Note: the PDK is modified. The flow below ran on ASAP7 with modified .lib files, in which the cells' delays, pin capacitances and power were randomly rescaled. The results are therefore not those of the original ASAP7. The other PDK files (.lef, .gds, wire RC) are unchanged.

$ cat config.mk
export PLATFORM = asap7
export DESIGN_NAME = pipelined_carry_adder
export DESIGN_NICKNAME = d
export VERILOG_FILES = /design/src/rtl/pipelined_carry_adder.sv
export SDC_FILE = /design/constraint.sdc
export NUM_CORES = 1
export LEC_CHECK = 0
export BUFFER_PORTS_ARGS = -buffer_cell BUFx2_ASAP7_75t_R
export CORE_MARGIN = 3
export CORE_UTILIZATION = 50
export CORNER = WC
export CTS_BUF_LIST = BUFx8_ASAP7_75t_R
export DETAILED_ROUTE_END_ITERATION = 6
export PLACE_DENSITY = 0.81
export SETUP_SLACK_MARGIN = 10.0
export SLEW_MARGIN = 20
export SYNTH_ARGS = -nofsm -noshare
export SYNTH_HDL_FRONTEND = slang
export SYNTH_SLANG_ARGS = --single-unit
export WC_NLDM_LIB_FILES = /design/modified/asap7sc7p5t_AO_RVT_SS_nldm_211120.lib /design/modified/asap7sc7p5t_INVBUF_RVT_SS_nldm_220122.lib /design/modified/asap7sc7p5t_OA_RVT_SS_nldm_211120.lib /design/modified/asap7sc7p5t_SIMPLE_RVT_SS_nldm_211120.lib /design/modified/asap7sc7p5t_SEQ_RVT_SS_nldm_220123.lib
$ cat constraint.sdc
# times in ps, capacitances in fF
create_clock -name clk -period 250 [get_ports clk]
set_input_delay 50 -clock clk [delete_from_list [all_inputs] [get_ports clk]]
set_output_delay 50 -clock clk [all_outputs]
set_load 5 [all_outputs]
$ cat src/rtl/pipelined_carry_adder.sv
// N-bit adder split into STAGES ripple-carry chunks with registered carries and a valid/ready stall.
// Define PIPE_ADD_OVF_EN to add the signed-overflow output ovf.
module pipelined_carry_adder #(
  parameter int unsigned N      = 16,
  parameter int unsigned STAGES = 4
) (
  input  logic         clk,
  input  logic         rst,
  input  logic         in_valid,
  output logic         in_ready,
  input  logic [N-1:0] a,
  input  logic [N-1:0] b,
  input  logic         cin,
  output logic         out_valid,
  input  logic         out_ready,
  output logic [N-1:0] sum,
  output logic         cout
`ifdef PIPE_ADD_OVF_EN
  ,
  output logic         ovf
`endif
);

  generate
    if (STAGES < 1 || STAGES > N || (N % STAGES) != 0) begin : g_bad_cfg
      $error("pipelined_carry_adder: N must be a multiple of STAGES and 1 <= STAGES <= N");
    end
  endgenerate

  localparam int unsigned W = N / STAGES;

  // Register k holds the beat after chunk k has been added; register STAGES-1 is the output.
  logic         vld_q [STAGES];
  logic         vld_d [STAGES];
  logic [N-1:0] a_q   [STAGES];
  logic [N-1:0] a_d   [STAGES];
  logic [N-1:0] b_q   [STAGES];
  logic [N-1:0] b_d   [STAGES];
  logic [N-1:0] s_q   [STAGES];
  logic [N-1:0] s_d   [STAGES];
  logic         c_q   [STAGES];
  logic         c_d   [STAGES];

  logic         vin_s [STAGES];
  logic [N-1:0] ain_s [STAGES];
  logic [N-1:0] bin_s [STAGES];
  logic [N-1:0] sin_s [STAGES];
  logic         cin_s [STAGES];

  logic         adv;
  logic [N-1:0] s_tmp;
  logic         c_tmp;

`ifdef PIPE_ADD_OVF_EN
  logic         c_msb;
  logic         ovf_q;
  logic         ovf_d;
`endif

  always_comb begin
    adv = !vld_q[STAGES-1] || out_ready;

    vin_s[0] = in_valid;
    ain_s[0] = a;
    bin_s[0] = b;
    sin_s[0] = '0;
    cin_s[0] = cin;
    for (int unsigned k = 1; k < STAGES; k++) begin
      vin_s[k] = vld_q[k-1];
      ain_s[k] = a_q[k-1];
      bin_s[k] = b_q[k-1];
      sin_s[k] = s_q[k-1];
      cin_s[k] = c_q[k-1];
    end

    s_tmp = '0;
    c_tmp = 1'b0;
`ifdef PIPE_ADD_OVF_EN
    c_msb = 1'b0;
`endif
    for (int unsigned k = 0; k < STAGES; k++) begin
      s_tmp = sin_s[k];
      c_tmp = cin_s[k];
      for (int unsigned i = 0; i < W; i++) begin
`ifdef PIPE_ADD_OVF_EN
        if (k*W + i == N - 1) c_msb = c_tmp;
`endif
        s_tmp[k*W+i] = ain_s[k][k*W+i] ^ bin_s[k][k*W+i] ^ c_tmp;
        c_tmp = (ain_s[k][k*W+i] & bin_s[k][k*W+i]) |
                (ain_s[k][k*W+i] & c_tmp) |
                (bin_s[k][k*W+i] & c_tmp);
      end
      // Bubbles carry zero data so the output reads 0 whenever out_valid is low.
      vld_d[k] = adv ? vin_s[k] : vld_q[k];
      a_d[k]   = adv ? (vin_s[k] ? ain_s[k] : '0) : a_q[k];
      b_d[k]   = adv ? (vin_s[k] ? bin_s[k] : '0) : b_q[k];
      s_d[k]   = adv ? (vin_s[k] ? s_tmp : '0) : s_q[k];
      c_d[k]   = adv ? (vin_s[k] & c_tmp) : c_q[k];
    end

`ifdef PIPE_ADD_OVF_EN
    ovf_d = adv ? (vin_s[STAGES-1] & (c_msb ^ c_tmp)) : ovf_q;
`endif
  end

  always_ff @(posedge clk) begin
    if (rst) begin
      for (int unsigned k = 0; k < STAGES; k++) begin
        vld_q[k] <= 1'b0;
        a_q[k]   <= '0;
        b_q[k]   <= '0;
        s_q[k]   <= '0;
        c_q[k]   <= 1'b0;
      end
`ifdef PIPE_ADD_OVF_EN
      ovf_q <= 1'b0;
`endif
    end else begin
      for (int unsigned k = 0; k < STAGES; k++) begin
        vld_q[k] <= vld_d[k];
        a_q[k]   <= a_d[k];
        b_q[k]   <= b_d[k];
        s_q[k]   <= s_d[k];
        c_q[k]   <= c_d[k];
      end
`ifdef PIPE_ADD_OVF_EN
      ovf_q <= ovf_d;
`endif
    end
  end

  assign in_ready  = adv;
  assign out_valid = vld_q[STAGES-1];
  assign sum       = s_q[STAGES-1];
  assign cout      = c_q[STAGES-1];
`ifdef PIPE_ADD_OVF_EN
  assign ovf       = ovf_q;
`endif

endmodule

$ cat asap7_excerpts/config.mk
# From asap7/config.mk (excerpt)
# The design's config.mk overrides what is set with ?=.
export DONT_USE_CELLS          = *x1p*_ASAP7* *xp*_ASAP7*
export DONT_USE_CELLS          += SDF* ICG*
export PLACE_DENSITY ?= 0.60
export MIN_ROUTING_LAYER       ?= M2
export MIN_CLK_ROUTING_LAYER   ?= M4
export MAX_ROUTING_LAYER       ?= M7
$ cat asap7_excerpts/tech.lef
# From asap7/lef/asap7_tech_1x_201209.lef (excerpt)
LAYER M2
  TYPE ROUTING ;
  DIRECTION HORIZONTAL ;
  WIDTH 0.018 ;
  PITCH 0.045 0.036 ;
END M2
LAYER M3
  TYPE ROUTING ;
  DIRECTION VERTICAL ;
  PITCH 0.036 ;
  WIDTH 0.018 ;
END M3
LAYER M4
  TYPE ROUTING ;
  DIRECTION HORIZONTAL ;
  PITCH 0.048 ;
  WIDTH 0.024 ;
END M4
LAYER M5
  TYPE ROUTING ;
  DIRECTION VERTICAL ;
  PITCH 0.048 ;
  WIDTH 0.024 ;
END M5
LAYER M6
  TYPE ROUTING ;
  DIRECTION HORIZONTAL ;
  PITCH 0.064 ;
  WIDTH 0.032 ;
END M6
LAYER M7
  TYPE ROUTING ;
  DIRECTION VERTICAL ;
  PITCH 0.064 ;
  WIDTH 0.032 ;
  TYPE ROUTING ;
  DIRECTION VERTICAL ;
END M7
# From asap7/lef/asap7sc7p5t_28_R_1x_220121a.lef (excerpt)
SITE asap7sc7p5t
  CLASS CORE ;
  SIZE 0.054 BY 0.270 ;
END asap7sc7p5t
$ cat asap7_excerpts/setRC.tcl
# From asap7/setRC.tcl (excerpt)
# Resistance in kohm and capacitance in fF, per um of wire. Final timing uses extracted values instead.
set_layer_rc -layer M2 -resistance 4.62311E-02 -capacitance 1.84542E-01
set_layer_rc -layer M3 -resistance 3.63251E-02 -capacitance 1.53955E-01
set_layer_rc -layer M4 -resistance 2.03083E-02 -capacitance 1.89434E-01
set_layer_rc -layer M5 -resistance 1.93005E-02 -capacitance 1.71593E-01
set_layer_rc -layer M6 -resistance 1.18619E-02 -capacitance 1.76146E-01
set_layer_rc -layer M7 -resistance 1.25311E-02 -capacitance 1.47030E-01
set_wire_rc -signal -resistance 3.23151E-02 -capacitance 1.73323E-01
set_wire_rc -clock -resistance 5.13971E-02 -capacitance 1.44549E-01
$ cat asap7_excerpts/modified/cells.lib
/* Modified .lib (not the original ASAP7 values) */
/* An excerpt, not the whole library; the values are the modified ones that the flow read. It holds,
   for a selection of cell families, the type with the most instances after synthesis of run 1. Some
   cells of the worst setup path after layout of run 1 are included. Delay tables are given for some
   arcs of that path, cut to the rows and columns near its slews and loads. Where several tables fit
   an arc's edges, the slowest sets its delay; tables that set no delay on this path are left out.
   The other tables are samples, cut to their first index points. All files have the units and
   conditions of the first. Other cells, attributes and tables are omitted. */
/* /design/modified/asap7sc7p5t_AO_RVT_SS_nldm_211120.lib (modified) */
library (asap7sc7p5t_AO_RVT_SS_nldm_211120) {
  delay_model : table_lookup;
  capacitive_load_unit (1,ff);
  leakage_power_unit : "1pW";
  time_unit : "1ps";
  voltage_unit : "1V";
  nom_voltage : 0.63;
  lu_table_template (delay_template_7x7_x1) {
    variable_1 : input_net_transition;
    variable_2 : total_output_net_capacitance;
  }
  cell (AO22x1_ASAP7_75t_R) {
    area : 0.13122;
    leakage_power () {
      value : 815.465;
    }
    pin (Y) {
      direction : output;
      function : "(A1 * A2) + (B1 * B2)";
      timing () {
        related_pin : "A1";
        timing_sense : positive_unate;
        timing_type : combinational;
        cell_rise (delay_template_7x7_x1) {
          index_1 ("5, 10");
          index_2 ("0.72, 1.44");
          values ( \
            "16.2531, 19.2803", \
            "16.9764, 20.0033" \
          );
        }
      }
    }
    pin (A1) {
      direction : input;
      capacitance : 0.333518;
      rise_capacitance : 0.333518;
      fall_capacitance : 0.332176;
    }
    pin (A2) {
      direction : input;
      capacitance : 0.365452;
      rise_capacitance : 0.363172;
      fall_capacitance : 0.365452;
    }
    pin (B1) {
      direction : input;
      capacitance : 0.355018;
      rise_capacitance : 0.355018;
      fall_capacitance : 0.350425;
    }
    pin (B2) {
      direction : input;
      capacitance : 0.379566;
      rise_capacitance : 0.379566;
      fall_capacitance : 0.37939;
    }
  }
}
/* /design/modified/asap7sc7p5t_INVBUF_RVT_SS_nldm_220122.lib (modified) */
library (asap7sc7p5t_INVBUF_RVT_SS_nldm_211120) {
  lu_table_template (delay_template_7x7_x1) {
    variable_1 : input_net_transition;
    variable_2 : total_output_net_capacitance;
  }
  cell (BUFx2_ASAP7_75t_R) {
    area : 0.0729;
    leakage_power () {
      value : 924.091;
    }
    pin (Y) {
      direction : output;
      function : "A";
      timing () {
        related_pin : "A";
        timing_sense : positive_unate;
        timing_type : combinational;
        cell_rise (delay_template_7x7_x1) {
          index_1 ("5, 10, 20");
          index_2 ("1.44, 2.88, 5.76");
          values ( \
            "18.3053, 22.2786, 29.5241", \
            "19.7281, 23.7192, 30.8901", \
            "22.4228, 26.3778, 33.6299" \
          );
        }
      }
    }
    pin (A) {
      direction : input;
      capacitance : 0.481175;
      rise_capacitance : 0.481175;
      fall_capacitance : 0.481056;
    }
  }
  cell (INVx1_ASAP7_75t_R) {
    area : 0.04374;
    leakage_power () {
      value : 388.937;
    }
    pin (Y) {
      direction : output;
      function : "!A";
      timing () {
        related_pin : "A";
        timing_sense : negative_unate;
        timing_type : combinational;
        cell_fall (delay_template_7x7_x1) {
          index_1 ("20, 40");
          index_2 ("0.72, 1.44, 2.88");
          values ( \
            "7.85957, 10.1853, 14.3126", \
            "10.5981, 13.8848, 18.8353" \
          );
        }
      }
    }
    pin (A) {
      direction : input;
      capacitance : 0.654006;
      rise_capacitance : 0.654006;
      fall_capacitance : 0.653267;
    }
  }
}
/* /design/modified/asap7sc7p5t_OA_RVT_SS_nldm_211120.lib (modified) */
library (asap7sc7p5t_OA_RVT_SS_nldm_211120) {
  lu_table_template (delay_template_7x7_x1) {
    variable_1 : input_net_transition;
    variable_2 : total_output_net_capacitance;
  }
  power_lut_template (power_template_7x7_x1) {
    variable_1 : input_transition_time;
    variable_2 : total_output_net_capacitance;
  }
  cell (OA21x2_ASAP7_75t_R) {
    area : 0.10206;
    leakage_power () {
      value : 1796.89;
    }
    pin (Y) {
      direction : output;
      function : "(A1 * B) + (A2 * B)";
      timing () {
        related_pin : "A1";
        timing_sense : positive_unate;
        timing_type : combinational;
        cell_rise (delay_template_7x7_x1) {
          index_1 ("5, 10, 20");
          index_2 ("1.44, 2.88, 5.76");
          values ( \
            "19.0243, 22.6797, 29.0598", \
            "19.9889, 23.6493, 30.0315", \
            "22.1638, 25.8068, 32.1938" \
          );
        }
      }
      internal_power () {
        related_pin : "B";
        when : "(!A1 * A2)";
        rise_power (power_template_7x7_x1) {
          index_1 ("5, 10");
          index_2 ("1.44, 2.88, 5.76");
          values ( \
            "0.247777, 0.258662, 0.268803", \
            "0.24431, 0.254812, 0.265127" \
          );
        }
      }
    }
    pin (A1) {
      direction : input;
      capacitance : 0.436054;
      rise_capacitance : 0.432081;
      fall_capacitance : 0.436054;
    }
    pin (A2) {
      direction : input;
      capacitance : 0.461485;
      rise_capacitance : 0.461485;
      fall_capacitance : 0.460823;
    }
    pin (B) {
      direction : input;
      capacitance : 0.451867;
      rise_capacitance : 0.451867;
      fall_capacitance : 0.446715;
    }
  }
}
/* /design/modified/asap7sc7p5t_SIMPLE_RVT_SS_nldm_211120.lib (modified) */
library (asap7sc7p5t_SIMPLE_RVT_SS_nldm_211120) {
  lu_table_template (delay_template_7x7_x1) {
    variable_1 : input_net_transition;
    variable_2 : total_output_net_capacitance;
  }
  power_lut_template (power_template_7x7_x1) {
    variable_1 : input_transition_time;
    variable_2 : total_output_net_capacitance;
  }
  cell (AND2x4_ASAP7_75t_R) {
    area : 0.1458;
    leakage_power () {
      value : 1851.94;
    }
    pin (Y) {
      direction : output;
      function : "(A * B)";
      timing () {
        related_pin : "A";
        timing_sense : positive_unate;
        timing_type : combinational;
        cell_rise (delay_template_7x7_x1) {
          index_1 ("5, 10, 20");
          index_2 ("2.88, 5.76");
          values ( \
            "20.8178, 25.0973", \
            "21.8936, 26.1617", \
            "23.8674, 28.1329" \
          );
        }
      }
    }
    pin (A) {
      direction : input;
      capacitance : 1.01951;
      rise_capacitance : 1.01951;
      fall_capacitance : 0.998595;
    }
    pin (B) {
      direction : input;
      capacitance : 0.978914;
      rise_capacitance : 0.978337;
      fall_capacitance : 0.978914;
    }
  }
  cell (FAx1_ASAP7_75t_R) {
    area : 0.20412;
    leakage_power () {
      value : 1753.18;
    }
    pin (CON) {
      direction : output;
      function : "(!A * !B) + (!A * !CI) + (!B * !CI)";
      timing () {
        related_pin : "CI";
        timing_sense : negative_unate;
        timing_type : combinational;
        when : "(!A * B)";
        cell_rise (delay_template_7x7_x1) {
          index_1 ("10, 20");
          index_2 ("0.72, 1.44, 2.88");
          values ( \
            "20.517, 27.1787, 40.1728", \
            "22.409, 29.0756, 42.135" \
          );
        }
      }
    }
    pin (SN) {
      direction : output;
      function : "(A * B * !CI) + (A * !B * CI) + (!A * B * CI) + (!A * !B * !CI)";
    }
    pin (A) {
      direction : input;
      capacitance : 1.79912;
      rise_capacitance : 1.79912;
      fall_capacitance : 1.79559;
    }
    pin (B) {
      direction : input;
      capacitance : 1.96855;
      rise_capacitance : 1.96746;
      fall_capacitance : 1.96855;
    }
    pin (CI) {
      direction : input;
      capacitance : 1.49383;
      rise_capacitance : 1.48891;
      fall_capacitance : 1.49383;
    }
  }
  cell (NAND2x1_ASAP7_75t_R) {
    area : 0.08748;
    leakage_power () {
      value : 377.363;
    }
    pin (Y) {
      direction : output;
      function : "(!A) + (!B)";
    }
    pin (A) {
      direction : input;
      capacitance : 1.04514;
      rise_capacitance : 1.04514;
      fall_capacitance : 1.00843;
    }
    pin (B) {
      direction : input;
      capacitance : 1.04462;
      rise_capacitance : 1.04452;
      fall_capacitance : 1.04462;
    }
  }
  cell (NAND2x2_ASAP7_75t_R) {
    area : 0.1458;
    pin (Y) {
      direction : output;
      function : "(!A) + (!B)";
      timing () {
        related_pin : "B";
        timing_sense : negative_unate;
        timing_type : combinational;
        cell_rise (delay_template_7x7_x1) {
          index_1 ("20, 40, 80");
          index_2 ("1.44, 2.88");
          values ( \
            "17.8835, 22.721", \
            "23.5015, 29.8733", \
            "31.3401, 39.8967" \
          );
        }
      }
    }
    pin (A) {
      direction : input;
      capacitance : 2.02408;
      rise_capacitance : 2.02408;
      fall_capacitance : 1.95527;
    }
    pin (B) {
      direction : input;
      capacitance : 2.15937;
      rise_capacitance : 2.15937;
      fall_capacitance : 2.15676;
    }
  }
  cell (NOR2x1_ASAP7_75t_R) {
    area : 0.08748;
    leakage_power () {
      value : 513.961;
    }
    pin (Y) {
      direction : output;
      function : "(!A * !B)";
      timing () {
        related_pin : "A";
        timing_sense : negative_unate;
        timing_type : combinational;
        cell_rise (delay_template_7x7_x1) {
          index_1 ("5, 10");
          index_2 ("0.72, 1.44");
          values ( \
            "7.39069, 9.85524", \
            "8.2557, 10.7385" \
          );
        }
      }
    }
    pin (A) {
      direction : input;
      capacitance : 1.04363;
      rise_capacitance : 1.01353;
      fall_capacitance : 1.04363;
    }
    pin (B) {
      direction : input;
      capacitance : 1.06078;
      rise_capacitance : 1.06078;
      fall_capacitance : 1.05886;
    }
  }
  cell (OR3x1_ASAP7_75t_R) {
    area : 0.08748;
    leakage_power () {
      value : 612.887;
    }
    pin (Y) {
      direction : output;
      function : "(A) + (B) + (C)";
      internal_power () {
        related_pin : "C";
        rise_power (power_template_7x7_x1) {
          index_1 ("5, 10");
          index_2 ("0.72, 1.44");
          values ( \
            "0.0944976, 0.097887", \
            "0.0926088, 0.0959993" \
          );
        }
      }
    }
    pin (A) {
      direction : input;
      capacitance : 0.406392;
      rise_capacitance : 0.406392;
      fall_capacitance : 0.405845;
    }
    pin (B) {
      direction : input;
      capacitance : 0.378068;
      rise_capacitance : 0.373189;
      fall_capacitance : 0.378068;
    }
    pin (C) {
      direction : input;
      capacitance : 0.378454;
      rise_capacitance : 0.371843;
      fall_capacitance : 0.378454;
    }
  }
  cell (OR4x1_ASAP7_75t_R) {
    area : 0.10206;
    pin (Y) {
      direction : output;
      function : "(A) + (B) + (C) + (D)";
      timing () {
        related_pin : "C";
        timing_sense : positive_unate;
        timing_type : combinational;
        cell_fall (delay_template_7x7_x1) {
          index_1 ("5, 10");
          index_2 ("1.44, 2.88");
          values ( \
            "45.3741, 52.7551", \
            "46.0965, 53.466" \
          );
        }
      }
    }
    pin (A) {
      direction : input;
      capacitance : 0.409951;
      rise_capacitance : 0.409951;
      fall_capacitance : 0.407866;
    }
    pin (B) {
      direction : input;
      capacitance : 0.377311;
      rise_capacitance : 0.372576;
      fall_capacitance : 0.377311;
    }
    pin (C) {
      direction : input;
      capacitance : 0.374331;
      rise_capacitance : 0.368481;
      fall_capacitance : 0.374331;
    }
    pin (D) {
      direction : input;
      capacitance : 0.38846;
      rise_capacitance : 0.381315;
      fall_capacitance : 0.38846;
    }
  }
  cell (XNOR2x2_ASAP7_75t_R) {
    area : 0.16038;
    leakage_power () {
      value : 1967.98;
    }
    pin (Y) {
      direction : output;
      function : "(A * B) + (!A * !B)";
    }
    pin (A) {
      direction : input;
      capacitance : 0.875125;
      rise_capacitance : 0.874336;
      fall_capacitance : 0.875125;
    }
    pin (B) {
      direction : input;
      capacitance : 0.833027;
      rise_capacitance : 0.833027;
      fall_capacitance : 0.750439;
    }
  }
  cell (XOR2x2_ASAP7_75t_R) {
    area : 0.16038;
    pin (Y) {
      direction : output;
      function : "(A * !B) + (!A * B)";
      timing () {
        related_pin : "B";
        timing_sense : positive_unate;
        timing_type : combinational;
        when : "!A";
        cell_fall (delay_template_7x7_x1) {
          index_1 ("20, 40");
          index_2 ("1.44, 2.88");
          values ( \
            "24.0855, 27.1477", \
            "26.85, 29.9201" \
          );
        }
      }
    }
    pin (A) {
      direction : input;
      capacitance : 0.821837;
      rise_capacitance : 0.760002;
      fall_capacitance : 0.821837;
    }
    pin (B) {
      direction : input;
      capacitance : 0.874121;
      rise_capacitance : 0.874121;
      fall_capacitance : 0.866357;
    }
  }
}
/* /design/modified/asap7sc7p5t_SEQ_RVT_SS_nldm_220123.lib (modified) */
library (asap7sc7p5t_SEQ_RVT_SS_nldm_220123) {
  lu_table_template (delay_template_7x7) {
    variable_1 : input_net_transition;
    variable_2 : total_output_net_capacitance;
  }
  power_lut_template (passive_power_template_7x1) {
    variable_1 : input_transition_time;
  }
  cell (DFFHQNx1_ASAP7_75t_R) {
    area : 0.2916;
    leakage_power () {
      value : 1574.12;
    }
    pin (QN) {
      direction : output;
      function : "IQN";
      timing () {
        related_pin : "CLK";
        timing_sense : non_unate;
        timing_type : rising_edge;
        cell_rise (delay_template_7x7) {
          index_1 ("5, 10, 20");
          index_2 ("1.44, 2.88");
          values ( \
            "42.0941, 48.9757", \
            "43.0851, 49.97", \
            "45.1065, 51.9888" \
          );
        }
      }
    }
    pin (CLK) {
      direction : input;
      capacitance : 0.388575;
      rise_capacitance : 0.388513;
      fall_capacitance : 0.388575;
      internal_power () {
        when : "(!D * !QN)";
        fall_power (passive_power_template_7x1) {
          index_1 ("5, 10");
          values ( \
            "0.555101, 0.552515" \
          );
        }
      }
    }
    pin (D) {
      direction : input;
      capacitance : 0.456512;
      rise_capacitance : 0.456512;
      fall_capacitance : 0.451232;
    }
    ff (IQN,IQNN) {
      clocked_on : "CLK";
      next_state : "!D";
    }
  }
}
# results with the modified .lib
# The excerpt's cells in the synthesized netlist of run 1
# synth_cell_usage
lib_cell	count	area_um2
DFFHQNx1	96	27.994
INVx1	68	2.974
OA21x2	60	6.124
OR3x1	57	4.986
NOR2x1	50	4.374
BUFx2	30	2.187
AO22x1	26	3.412
AND2x4	19	2.770
FAx1	12	2.449
XNOR2x2	6	0.962
NAND2x1	3	0.262
XOR2x2	1	0.160
NAND2x2	1	0.146
OR4x1	1	0.102
other types (13)	69	8.048
all cells	499	66.951

# Cell delays on the worst setup path of the routed design of run 1
# Extracted parasitics: loads include the wires, and delays are computed at the effective capacitance, not at the whole load.
# layout_path_start
path_kind	register to register
launch_clock_arrival_ps	54.3
# layout_arcs
lib_cell	arc	edges	wire_delay_in_ps	input_slew_ps	load_cap_fF	cell_delay_ps	out_arrival_ps
DFFHQNx1	CLK to QN	rise to rise	0.0	17.1	1.48	44.7	99.0
INVx1	A to Y	rise to fall	0.1	21.7	1.81	11.6	110.7
FAx1	A to CON	fall to rise	0.0	13.8	0.69	22.0	132.7
INVx1	A to Y	rise to fall	0.0	37.1	1.54	13.6	146.4
FAx1	CI to CON	fall to rise	0.1	14.5	1.63	29.7	176.2
FAx1	CI to CON	rise to fall	0.1	53.3	1.61	30.7	206.9
XOR2x2	B to Y	fall to fall	0.1	37.3	1.50	26.6	233.6
XNOR2x1	B to Y	fall to fall	0.1	10.5	0.45	14.4	248.1
OR4x1	C to Y	fall to fall	0.0	8.6	2.27	50.0	298.1
NAND2x2	B to Y	fall to rise	0.2	29.2	0.51	16.9	315.2
# layout_capture
t_arrival_ps	315.3
t_required_ps	293.8
slack_ps	-21.5

# results with the modified .lib
==> results.py, run 1 <==
metrics = {
    "placement": {
        "pre_cts_slack_ps": -26.2,
        "placedCellCount": 594,
        "dp_hpwl_um": 813,
        "port_buffers": 55,
        "place_congestion": 0.507,
    },
    "grt": {
        "grt_pass1_wl_um": 1730,
        "grt_usage_pct": 4.31,
        "grt_overflow": 0,
        "grt_pass1_vias": 3600,
        "grt_max_degree": 87,
    },
    "floorplanning": {
        "rows": 41,
        "core_area_um2": 127,
        "die_y_um": 17.6,
        "ioPinCount": 56,
        "initial_core_util_pct": 52.6,
        "die_w_um": 17.6,
        "dieArea_um2": 309,
    },
    "timing": {
        "worst_slew_margin_rel_pct": 54.1,
        "skew_ps": 3.47,
        "setup_ws_ps": -21.5,
        "hold_violations": 0,
        "setup_violations": 2,
        "tns_ps": -23.9,
        "fin_crit_sh_pct": 109,
        "fin_crit_ps": 271,
        "rsz0062_at_grt": "true",
        "maxSlewViolCount": 0,
        "holdWs_ps": 15.5,
        "tightestPinTransition_ps": 147,
        "max_clock_freq_mhz": 3680,
    },
    "layout": {
        "fin_nets": 572,
        "finish.utilization_pct": 56.5,
        "final_common_cell": "DFFHQNx1",
        "final_cells": 609,
        "drive_above_1_share_pct": 38.3,
        "syn_to_final_growth_pct": 7.40,
        "antennaDiodeCount": 0,
        "nFillCells": 609,
        "final_cell_mix": "96 x DFFHQNx1, 65 x INVx1, 60 x OA21x2, 57 x OR3x1, 53 x BUFx2",
    },
    "logic_synthesis": {
        "yosysUniqueCellTypes": 27,
        "yosysWarnings": 1,
        "syn_area_um2": 67.0,
        "syn_nets": 548,
        "synth_top_area_cell": "DFFHQNx1",
        "synthTopCellsByArea": "DFFHQNx1 42%, OA21x2 9.1%, OR3x1 7.4%, NOR2x1 6.5%, AO22x1 5.1%",
        "ys_ff_latch": 96,
        "synth_seq_area_share_pct": 41.8,
        "syn_avg_cell_area_um2": 0.134,
        "syn_inst": 499,
        "synth_top_area_share_pct": 41.8,
    },
    "clocking": {
        "clock_sinks": 96,
        "cts_root_buf": "BUFx8",
        "cts_max_level": 3,
        "cts_buffer_depth": 2,
        "clock_latency_ps": 55,
        "clkSlewWorstSetupHoldPaths_ps": 19,
        "cts_hold_buf": 0,
        "cts_tree": "done",
        "cts_buffers": 9,
    },
    "critical_path": {
        "endpoint_kind": "flip-flop",
        "path_cells": "INVx1 > FAx1 > INVx1 > FAx1 > FAx1 > XOR2x2 > XNOR2x1 > OR4x1 > NAND2x2",
        "arrival_ps": 315,
        "slowest_stage": "OR4x1",
        "critPathLaunchType": "flip-flop",
        "slowest_delay_ps": 50,
        "cp_data_required_time_ps": 294,
        "cp_common_cell": "FAx1",
        "critPathKind": "reg -> reg",
        "crit_fanout": 2,
    },
    "power_and_ir_drop": {
        "p_leak_nw": 479,
        "ir_drop_uv": 4490,
        "power_density_nw_per_um2": 11100,
    },
    "status": {
        "violations": "negative setup slack",
        "status": "complete, but fails checks",
    },
    "drt": {
        "viasPerCell": 6.28,
        "routed_wl_um": 1080,
        "drc": 0,
        "detail_route.wl_per_cell_um": 1.77,
        "drt_iter0_drc": 104,
        "ant_nets": 0,
        "vias": 3827,
        "first_pass_iters": 4,
    },
    "run": {
        "max_cap_violations": 0,
    },
    "min_path": {
        "hold_path_class": "in -> reg",
    },
}
==> critical path: cells and delay by family (launching register included) <==
kind | cells | cell delay (ps)
DFF | 1 | 45
adders and majority gates | 3 | 82
xor gates and xnor gates | 2 | 41
and+or+nand+nor | 2 | 67
buffers and inverters | 2 | 25
==> layer usage <==
layer	share of wire [%]	up-vias	wire length, um	GRT usage [%]
M2	40	2044	437	9.71
M1	-	1598	-	-
M6	0	0	0	0
M4	11	35	122	2.41
M3	43	150	460	7.26
M5	5.6	0	60	1.93
M7	0	-	0	0
==> synth_stat cells <==
| cell type | instances |
|---|---|
| OR4x1 | 1 |
| AOI21x1 | 2 |
| AND3x1 | 5 |
| BUFx4f | 7 |
| INVx1 | 68 |
| XNOR2x1 | 1 |
| AO32x1 | 3 |
| OR3x1 | 57 |
| NOR2x1 | 50 |
| BUFx6f | 7 |
| AND2x4 | 19 |
| OA21x2 | 60 |
| XNOR2x2 | 6 |
| NAND2x2 | 1 |
| DFFHQNx1 | 96 |
| AO22x1 | 26 |
| FAx1 | 12 |
| AND2x2 | 13 |
| INVx2 | 2 |
| BUFx2 | 30 |
| NAND2x1 | 3 |
| NOR2x2 | 11 |
| BUFx3 | 9 |
| BUFx12f | 1 |
| OAI22x1 | 4 |
| XOR2x2 | 1 |
| MAJx2 | 4 |
==> layout make-up <==
type	instances	area, um^2	area share (%)
Clock buffer	11	1.92	2.68
Clock inverter	4	0.277	0.385
Inverter	70	3.15	4.38
Multi-Input combinational cell	279	30.8	42.8
Sequential cell	96	28.0	38.9
Tap cell	82	2.39	3.33
Timing Repair Buffer	67	5.38	7.48
==> final timing paths <==
kind	end	startpoint	slack (ps)	depth (start not counted)
max	s_q[0][63]	a_q[0][44]	-21	9
min	c_q[0][3]	rst	15	2
max reg2reg	s_q[0][63]	a_q[0][44]	-21	9
min reg2reg	s_q[0][23]	s_q[0][23]	52	2
==> sequential cells by signal, summed over array words and instances (netlist names) <==
signal and count:
a_q 24, c_q 4, b_q 24, vld_q 4
s_q 40
==> metrics by stage <==
step	power, mW	area, um^2
final	0.799	71.9
after global routing	0.816	71.9
after CTS	0.802	71.9
after detailed placement	0.545	69.6
after global placement	0.544	69.6
after floorplan	0.536	67.0
==> kinds of logic after synthesis <==
logic type	synth area share [%]
adders and majority gates	4.44
and+or+nand+nor	23.6
xor gates and xnor gates	1.94
DFF	41.8
AOI/OAI and AO/OA	16.0
buffers and inverters	12.2
==> repair_timing <==
item / in CTS / in global routing
endpoints found under the setup margin: 5 / 8
gates cloned: 0 / 0
gates resized for setup: 3 / 2
setup buffers: 1 / 0
pin swaps: 3 / 2
==> report_power, final <==
part | switching, mW | internal, mW | total [mW]
logic | 0.0272 | 0.0449 | 0.0725
registers | 0.00628 | 0.453 | 0.460
clock network | 0.106 | 0.161 | 0.267
total | 0.139 | 0.659 | 0.799
(Power assumes the default switching activity.)
==> run 2, diff against run 1 <==
- CTS_CLUSTER_DIAMETER: default -> 50
- TNS_END_PERCENT: default -> 10
# results with the modified .lib
==> results.py, run 2 (synthesized netlist as in run 1, its figures left out) <==
metrics = {
    "critical_path": {
        "rr_endpoint": "s_q[0][63]",
        "slowest_stage": "OR4x1",
        "crit_buf_inv": 2,
        "cp_data_required_time_ps": 296,
        "path_cells": "INVx2 > FAx1 > INVx1 > FAx1 > FAx1 > XOR2x2 > XNOR2x1 > OR4x1 > NAND2x2",
        "critPathKind": "reg -> reg",
        "crit_fanout": 2,
        "critPathLaunchType": "flip-flop",
        "worstReg2RegStart": "b_q[0][44]",
        "cp_common_cell": "FAx1",
        "ff2ff_setup_slack_ps": -28,
        "endpoint_kind": "flip-flop",
        "arrival_ps": 325,
        "slowest_delay_ps": 48,
        "reg2reg_depth": 9,
        "cp_top_family": "adder cells",
    },
    "layout": {
        "finish.utilization_pct": 56.7,
        "fin_nets": 573,
        "final_cell_mix": "96 x DFFHQNx1, 65 x INVx1, 60 x OA21x2, 57 x OR3x1, 54 x BUFx2",
        "regMostFlops": "s_q",
        "final_common_cell": "DFFHQNx1",
        "drive_above_1_share_pct": 38.6,
        "final_cells": 611,
        "reg_top3": "s_q (40), a_q (24), b_q (24)",
        "largest_reg_flops": 40,
        "antennaDiodeCount": 0,
        "syn_to_final_growth_pct": 7.84,
        "design_area_um2": 72.2,
    },
    "power_and_ir_drop": {
        "switching_share_pct": 17.6,
        "p_int_uw": 660,
        "clkPwrFrac_pct": 33.6,
        "pwr-share-seq_pct": 57.3,
        "power_density_nw_per_um2": 11100,
        "p_comb_share_pct": 9.1,
        "power_switching_uw": 142,
        "ir_drop_uv": 4220,
        "p_leak_nw": 483,
        "power_uw": 802,
    },
    "drt": {
        "vias": 3876,
        "routed_wl_um": 1100,
        "drc": 0,
        "ant_nets": 0,
        "detail_route.wl_per_cell_um": 1.79,
        "drt_iter0_drc": 58,
        "viasPerCell": 6.34,
        "first_pass_iters": 4,
    },
    "grt": {
        "grt_overflow": 0,
        "m3_usage_pct": 7.68,
        "grt_max_degree": 87,
        "grt_use_m2_pct": 9.65,
        "m4_usage_pct": 2.11,
        "grt_pass1_wl_um": 1770,
        "grt_pass1_vias": 3746,
        "grt.busiest_layer": "M2",
        "grt_usage_pct": 4.40,
    },
    "min_path": {
        "hold_path_class": "in -> reg",
        "min_from": "out_ready",
        "min_delay_path_depth": 3,
        "holdPathEnd": "c_q[0][3]",
    },
    "timing": {
        "max_clock_freq_mhz": 3590,
        "fin_crit_sh_pct": 111,
        "hold_violations": 0,
        "setup_ws_ps": -28.2,
        "maxSlewViolCount": 0,
        "tns_ps": -40.7,
        "worst_slew_margin_rel_pct": 59.9,
        "rsz0062_at_grt": "true",
        "fin_crit_ps": 278,
        "tightestPinTransition_ps": 128,
        "skew_ps": 3.80,
        "setup_violations": 2,
    },
    "floorplanning": {
        "initial_core_util_pct": 52.6,
        "die_w_um": 17.6,
        "core_area_um2": 127,
        "dieArea_um2": 309,
        "rows": 41,
        "die_y_um": 17.6,
        "ioPinCount": 56,
    },
    "clocking": {
        "cts_root_buf": "BUFx8",
        "clock_latency_ps": 56,
        "cts_buffers": 9,
        "clkSlewWorstSetupHoldPaths_ps": 20,
        "cts_max_level": 3,
        "cts_buffer_depth": 2,
        "cts_hold_buf": 0,
        "clock_sinks": 96,
        "cts_tree": "done",
    },
    "placement": {
        "port_buffers": 55,
        "dpl_cell_area_um2": 69.8,
        "placedCellCount": 594,
        "place_congestion": 0.504,
        "dp_hpwl_um": 818,
    },
    "status": {
        "violations": "negative setup slack",
        "status": "complete, but fails checks",
    },
    "run": {
        "max_cap_violations": 0,
    },
}
run 2: cell count changes in the layout (fill, tap and decap cells not counted), sizes merged:
cell,previous run,this run
INV,74,75
BUF,78,79
run 2: through the flow:
stage	setup slack, ps	hold slack [ps]
2_1_floorplan	-17.2	51.3
3_5_place_dp	-29.8	52.6
4_1_cts	-27.5	26.1
5_1_grt	-35.8	27.0
6_report	-28.2	26.3
3_3_place_gp	-20.1	52.6
run 2: repair_timing:
action                                  CTS  global route
pin swaps                                 2            23
setup buffers                             0             1
gates resized for setup                   1             3
endpoints found under the setup margin    3            10
run 2: how the worst max path moves through the flow:
| stage | slack [ps] | depth (start not counted) | startpoint | end |
|---|---|---|---|---|
| finish | -28 | 9 | b_q[0][44] | s_q[0][63] |
| CTS | -28 | 9 | b_q[0][44] | s_q[0][63] |
| global route | -36 | 9 | b_q[0][44] | s_q[0][63] |
| detailed placement | -30 | 9 | b_q[0][44] | s_q[0][63] |
| floorplan | -17 | 9 | b_q[0][44] | s_q[0][63] |
| global placement | -20 | 9 | b_q[0][44] | s_q[0][63] |
run 2: power groups by stage:
| stage | registers [mW] | logic (mW) | clock network (mW) |
|---|---|---|---|
| floorplan | 0.470 | 0.0660 | 0 |
| global placement | 0.472 | 0.0721 | 0 |
| detailed placement | 0.472 | 0.0733 | 0 |
| CTS | 0.460 | 0.0735 | 0.271 |
| global route | 0.460 | 0.0762 | 0.282 |
| finish | 0.460 | 0.0731 | 0.269 |
run 2: area by class of cell:
type / count / area (um^2)
Clock buffer: 11 / 1.92
Clock inverter: 5 / 0.321
Fill cell: 655 / 55.1
Inverter: 70 / 3.15
Multi-Input combinational cell: 279 / 30.8
Sequential cell: 96 / 28.0
Tap cell: 82 / 2.39
Timing Repair Buffer: 68 / 5.63
run 2: routing by layer:
layer / share of wire (%) / wire length [um] / up-vias
M5: 6.3 / 69 / 0
M3: 43 / 466 / 140
M4: 9.3 / 102 / 35
M1: - / - / 1599
M2: 42 / 458 / 2102
M6: 0 / 0 / 0
M7: 0 / 0 / -
run 2: worst register-to-register path, stage delays in order, from the launching register on:
cell      delay (ps)
DFFHQNx1          47
INVx2             10
FAx1              24
INVx1             15
FAx1              34
FAx1              30
XOR2x2            27
XNOR2x1           15
OR4x1             48
NAND2x2           17
==> run 3, diff against run 2 <==
--- a/config.mk
+++ b/config.mk
@@ -14,3 +14,3 @@
 export DETAILED_ROUTE_END_ITERATION = 6
-export PLACE_DENSITY = 0.81
+export PLACE_DENSITY = 0.74
 export SETUP_SLACK_MARGIN = 10.0
==> constraint.sdc (replaced) <==
# times in ps, capacitances in fF
create_clock -name clk -period 250 [get_ports clk]
set_input_delay 12.5 -clock clk [delete_from_list [all_inputs] [get_ports clk]]
set_output_delay 12.5 -clock clk [all_outputs]
set_load 5 [all_outputs]
# results with the modified .lib
==> results.py, run 3 (synthesized netlist as in run 1, its figures left out) <==
metrics = {
    "status": {
        "status": "complete, but fails checks",
        "violations": "negative setup slack",
    },
    "drt": {
        "first_pass_iters": 3,
        "wl_m2_um": 453,
        "vias": 3915,
        "ant_nets": 0,
        "dr_wl_m4_um": 109,
        "detail_route.wl_per_cell_um": 1.71,
        "drt_iter0_drc": 98,
        "top_layer": "M5",
        "routed_wl_um": 1080,
        "route.m3.wl_um": 453,
        "drc": 0,
        "viasPerCell": 6.18,
    },
    "grt": {
        "grt_usage_pct": 4.36,
        "grt_overflow": 0,
        "grt_max_degree": 52,
        "grt_pass1_wl_um": 1740,
        "grt_pass1_vias": 3680,
    },
    "timing": {
        "setup_violations": 2,
        "setup_ws_ps": -22.2,
        "skew_ps": 3.75,
        "fin_crit_ps": 272,
        "hold_violations": 0,
        "tightestPinTransition_ps": 176,
        "worst_slew_margin_rel_pct": 45.0,
        "max_clock_freq_mhz": 3670,
        "fin_crit_sh_pct": 109,
        "maxSlewViolCount": 0,
        "rsz0062_at_grt": "true",
    },
    "power_and_ir_drop": {
        "power_switching_uw": 142,
        "p_leak_nw": 489,
        "clkPwrFrac_pct": 31.1,
        "power_density_nw_per_um2": 10600,
        "switching_share_pct": 18.2,
        "pwr-share-seq_pct": 58.9,
        "ir_drop_uv": 4230,
        "p_comb_share_pct": 10.0,
        "p_int_uw": 638,
    },
    "layout": {
        "reg_top3": "s_q (40), a_q (24), b_q (24)",
        "final_cell_mix": "96 x DFFHQNx1, 79 x BUFx2, 64 x INVx1, 60 x OA21x2, 57 x OR3x1",
        "design_area_um2": 73.5,
        "antennaDiodeCount": 0,
        "finish.utilization_pct": 57.7,
        "drive_above_1_share_pct": 41.3,
        "syn_to_final_growth_pct": 9.73,
        "regMostFlops": "s_q",
        "final_common_cell": "DFFHQNx1",
        "fin_nets": 597,
        "largest_reg_flops": 40,
    },
    "floorplanning": {
        "die_w_um": 17.6,
        "core_area_um2": 127,
        "die_y_um": 17.6,
        "rows": 41,
        "ioPinCount": 56,
        "dieArea_um2": 309,
        "initial_core_util_pct": 52.6,
    },
    "placement": {
        "port_buffers": 55,
        "place_congestion": 0.518,
        "dp_hpwl_um": 808,
        "dpl_cell_area_um2": 69.4,
    },
    "clocking": {
        "cts_root_buf": "BUFx8",
        "clkSlewWorstSetupHoldPaths_ps": 19,
        "cts_max_level": 3,
        "cts_buffers": 9,
        "cts_buffer_depth": 2,
        "clock_sinks": 96,
        "clock_latency_ps": 56,
        "cts_tree": "done",
    },
    "run": {
        "max_cap_violations": 0,
    },
    "critical_path": {
        "worstReg2RegStart": "a_q[0][44]",
        "cp_data_required_time_ps": 294,
        "critPathLaunchType": "flip-flop",
        "arrival_ps": 316,
        "ff2ff_setup_slack_ps": -22,
        "rr_endpoint": "s_q[0][63]",
        "critPathKind": "reg -> reg",
        "reg2reg_depth": 9,
        "endpoint_kind": "flip-flop",
        "crit_fanout": 2,
    },
    "min_path": {
        "hold_path_class": "in -> reg",
        "min_delay_path_depth": 4,
        "holdPathEnd": "c_q[0][3]",
        "min_from": "out_ready",
    },
}
-- run 3: per-stage QoR --
| step | total power [mW] | setup slack (ps) | cells | hold WS [ps] | TNS, ps |
|---|---|---|---|---|---|
| 2_1_floorplan | 0.536 | -17.2 | 499 | 23.8 | -17.2 |
| 3_3_place_gp | 0.543 | -20.6 | 593 | 46.6 | -29.3 |
| 3_5_place_dp | 0.544 | -25.5 | 593 | 46.0 | -39.2 |
| 4_1_cts | 0.782 | -23.7 | 634 | 3.70 | -33.4 |
| 5_1_grt | 0.797 | -31.2 | 634 | 4.81 | -47.5 |
| 6_report | 0.780 | -22.2 | 634 | 4.19 | -29.9 |
-- run 3: area by class of cell --
class | instances | area [um^2]
Clock buffer | 9 | 1.57
Tap cell | 82 | 2.39
Sequential cell | 96 | 28.0
Clock inverter | 6 | 0.365
Multi-Input combinational cell | 279 | 30.8
Fill cell | 662 | 53.9
Inverter | 70 | 3.16
Timing Repair Buffer | 92 | 7.19
-- run 3: worst max path at each step --
stage / startpoint / cells past startpoint / to / slack (ps)
CTS: b_q[0][44] / 9 / s_q[0][63] / -24
floorplan: b_q[0][44] / 9 / s_q[0][63] / -17
global route: b_q[0][44] / 9 / s_q[0][63] / -31
finish: a_q[0][44] / 9 / s_q[0][63] / -22
global placement: b_q[0][44] / 9 / s_q[0][63] / -21
detailed placement: b_q[0][44] / 9 / s_q[0][63] / -26
-- run 3: worst max-delay path, stage by stage, from the launching register on --
cell	delay (ps)
DFFHQNx1	44
INVx1	12
FAx1	22
INVx1	14
FAx1	30
FAx1	30
XOR2x2	26
XNOR2x1	14
OR4x1	50
NAND2x2	17
-- run 3: repair_timing --
| item | CTS | global route |
|---|---|---|
| resized for setup | 3 | 5 |
| setup buffers | 0 | 0 |
| endpoints found under the setup margin | 3 | 10 |
| pin swaps | 2 | 19 |
| hold endpoints to repair | 26 | 0 |
| hold buffers | 26 | 0 |
-- run 3: layer usage --
metal / GRT usage (%) / up-vias
M7: 0 / -
M2: 9.73 / 2082
M6: 0 / 0
M3: 7.43 / 147
M5: 2.18 / 0
M1: - / 1646
M4: 2.21 / 40
-- run 3: power groups by stage --
stage	clock [mW]	combinational (mW)	sequential [mW]
floorplan	0	0.0660	0.470
detailed placement	0	0.0720	0.472
finish	0.242	0.0783	0.460
CTS	0.244	0.0787	0.460
global placement	0	0.0711	0.472
global route	0.256	0.0818	0.460
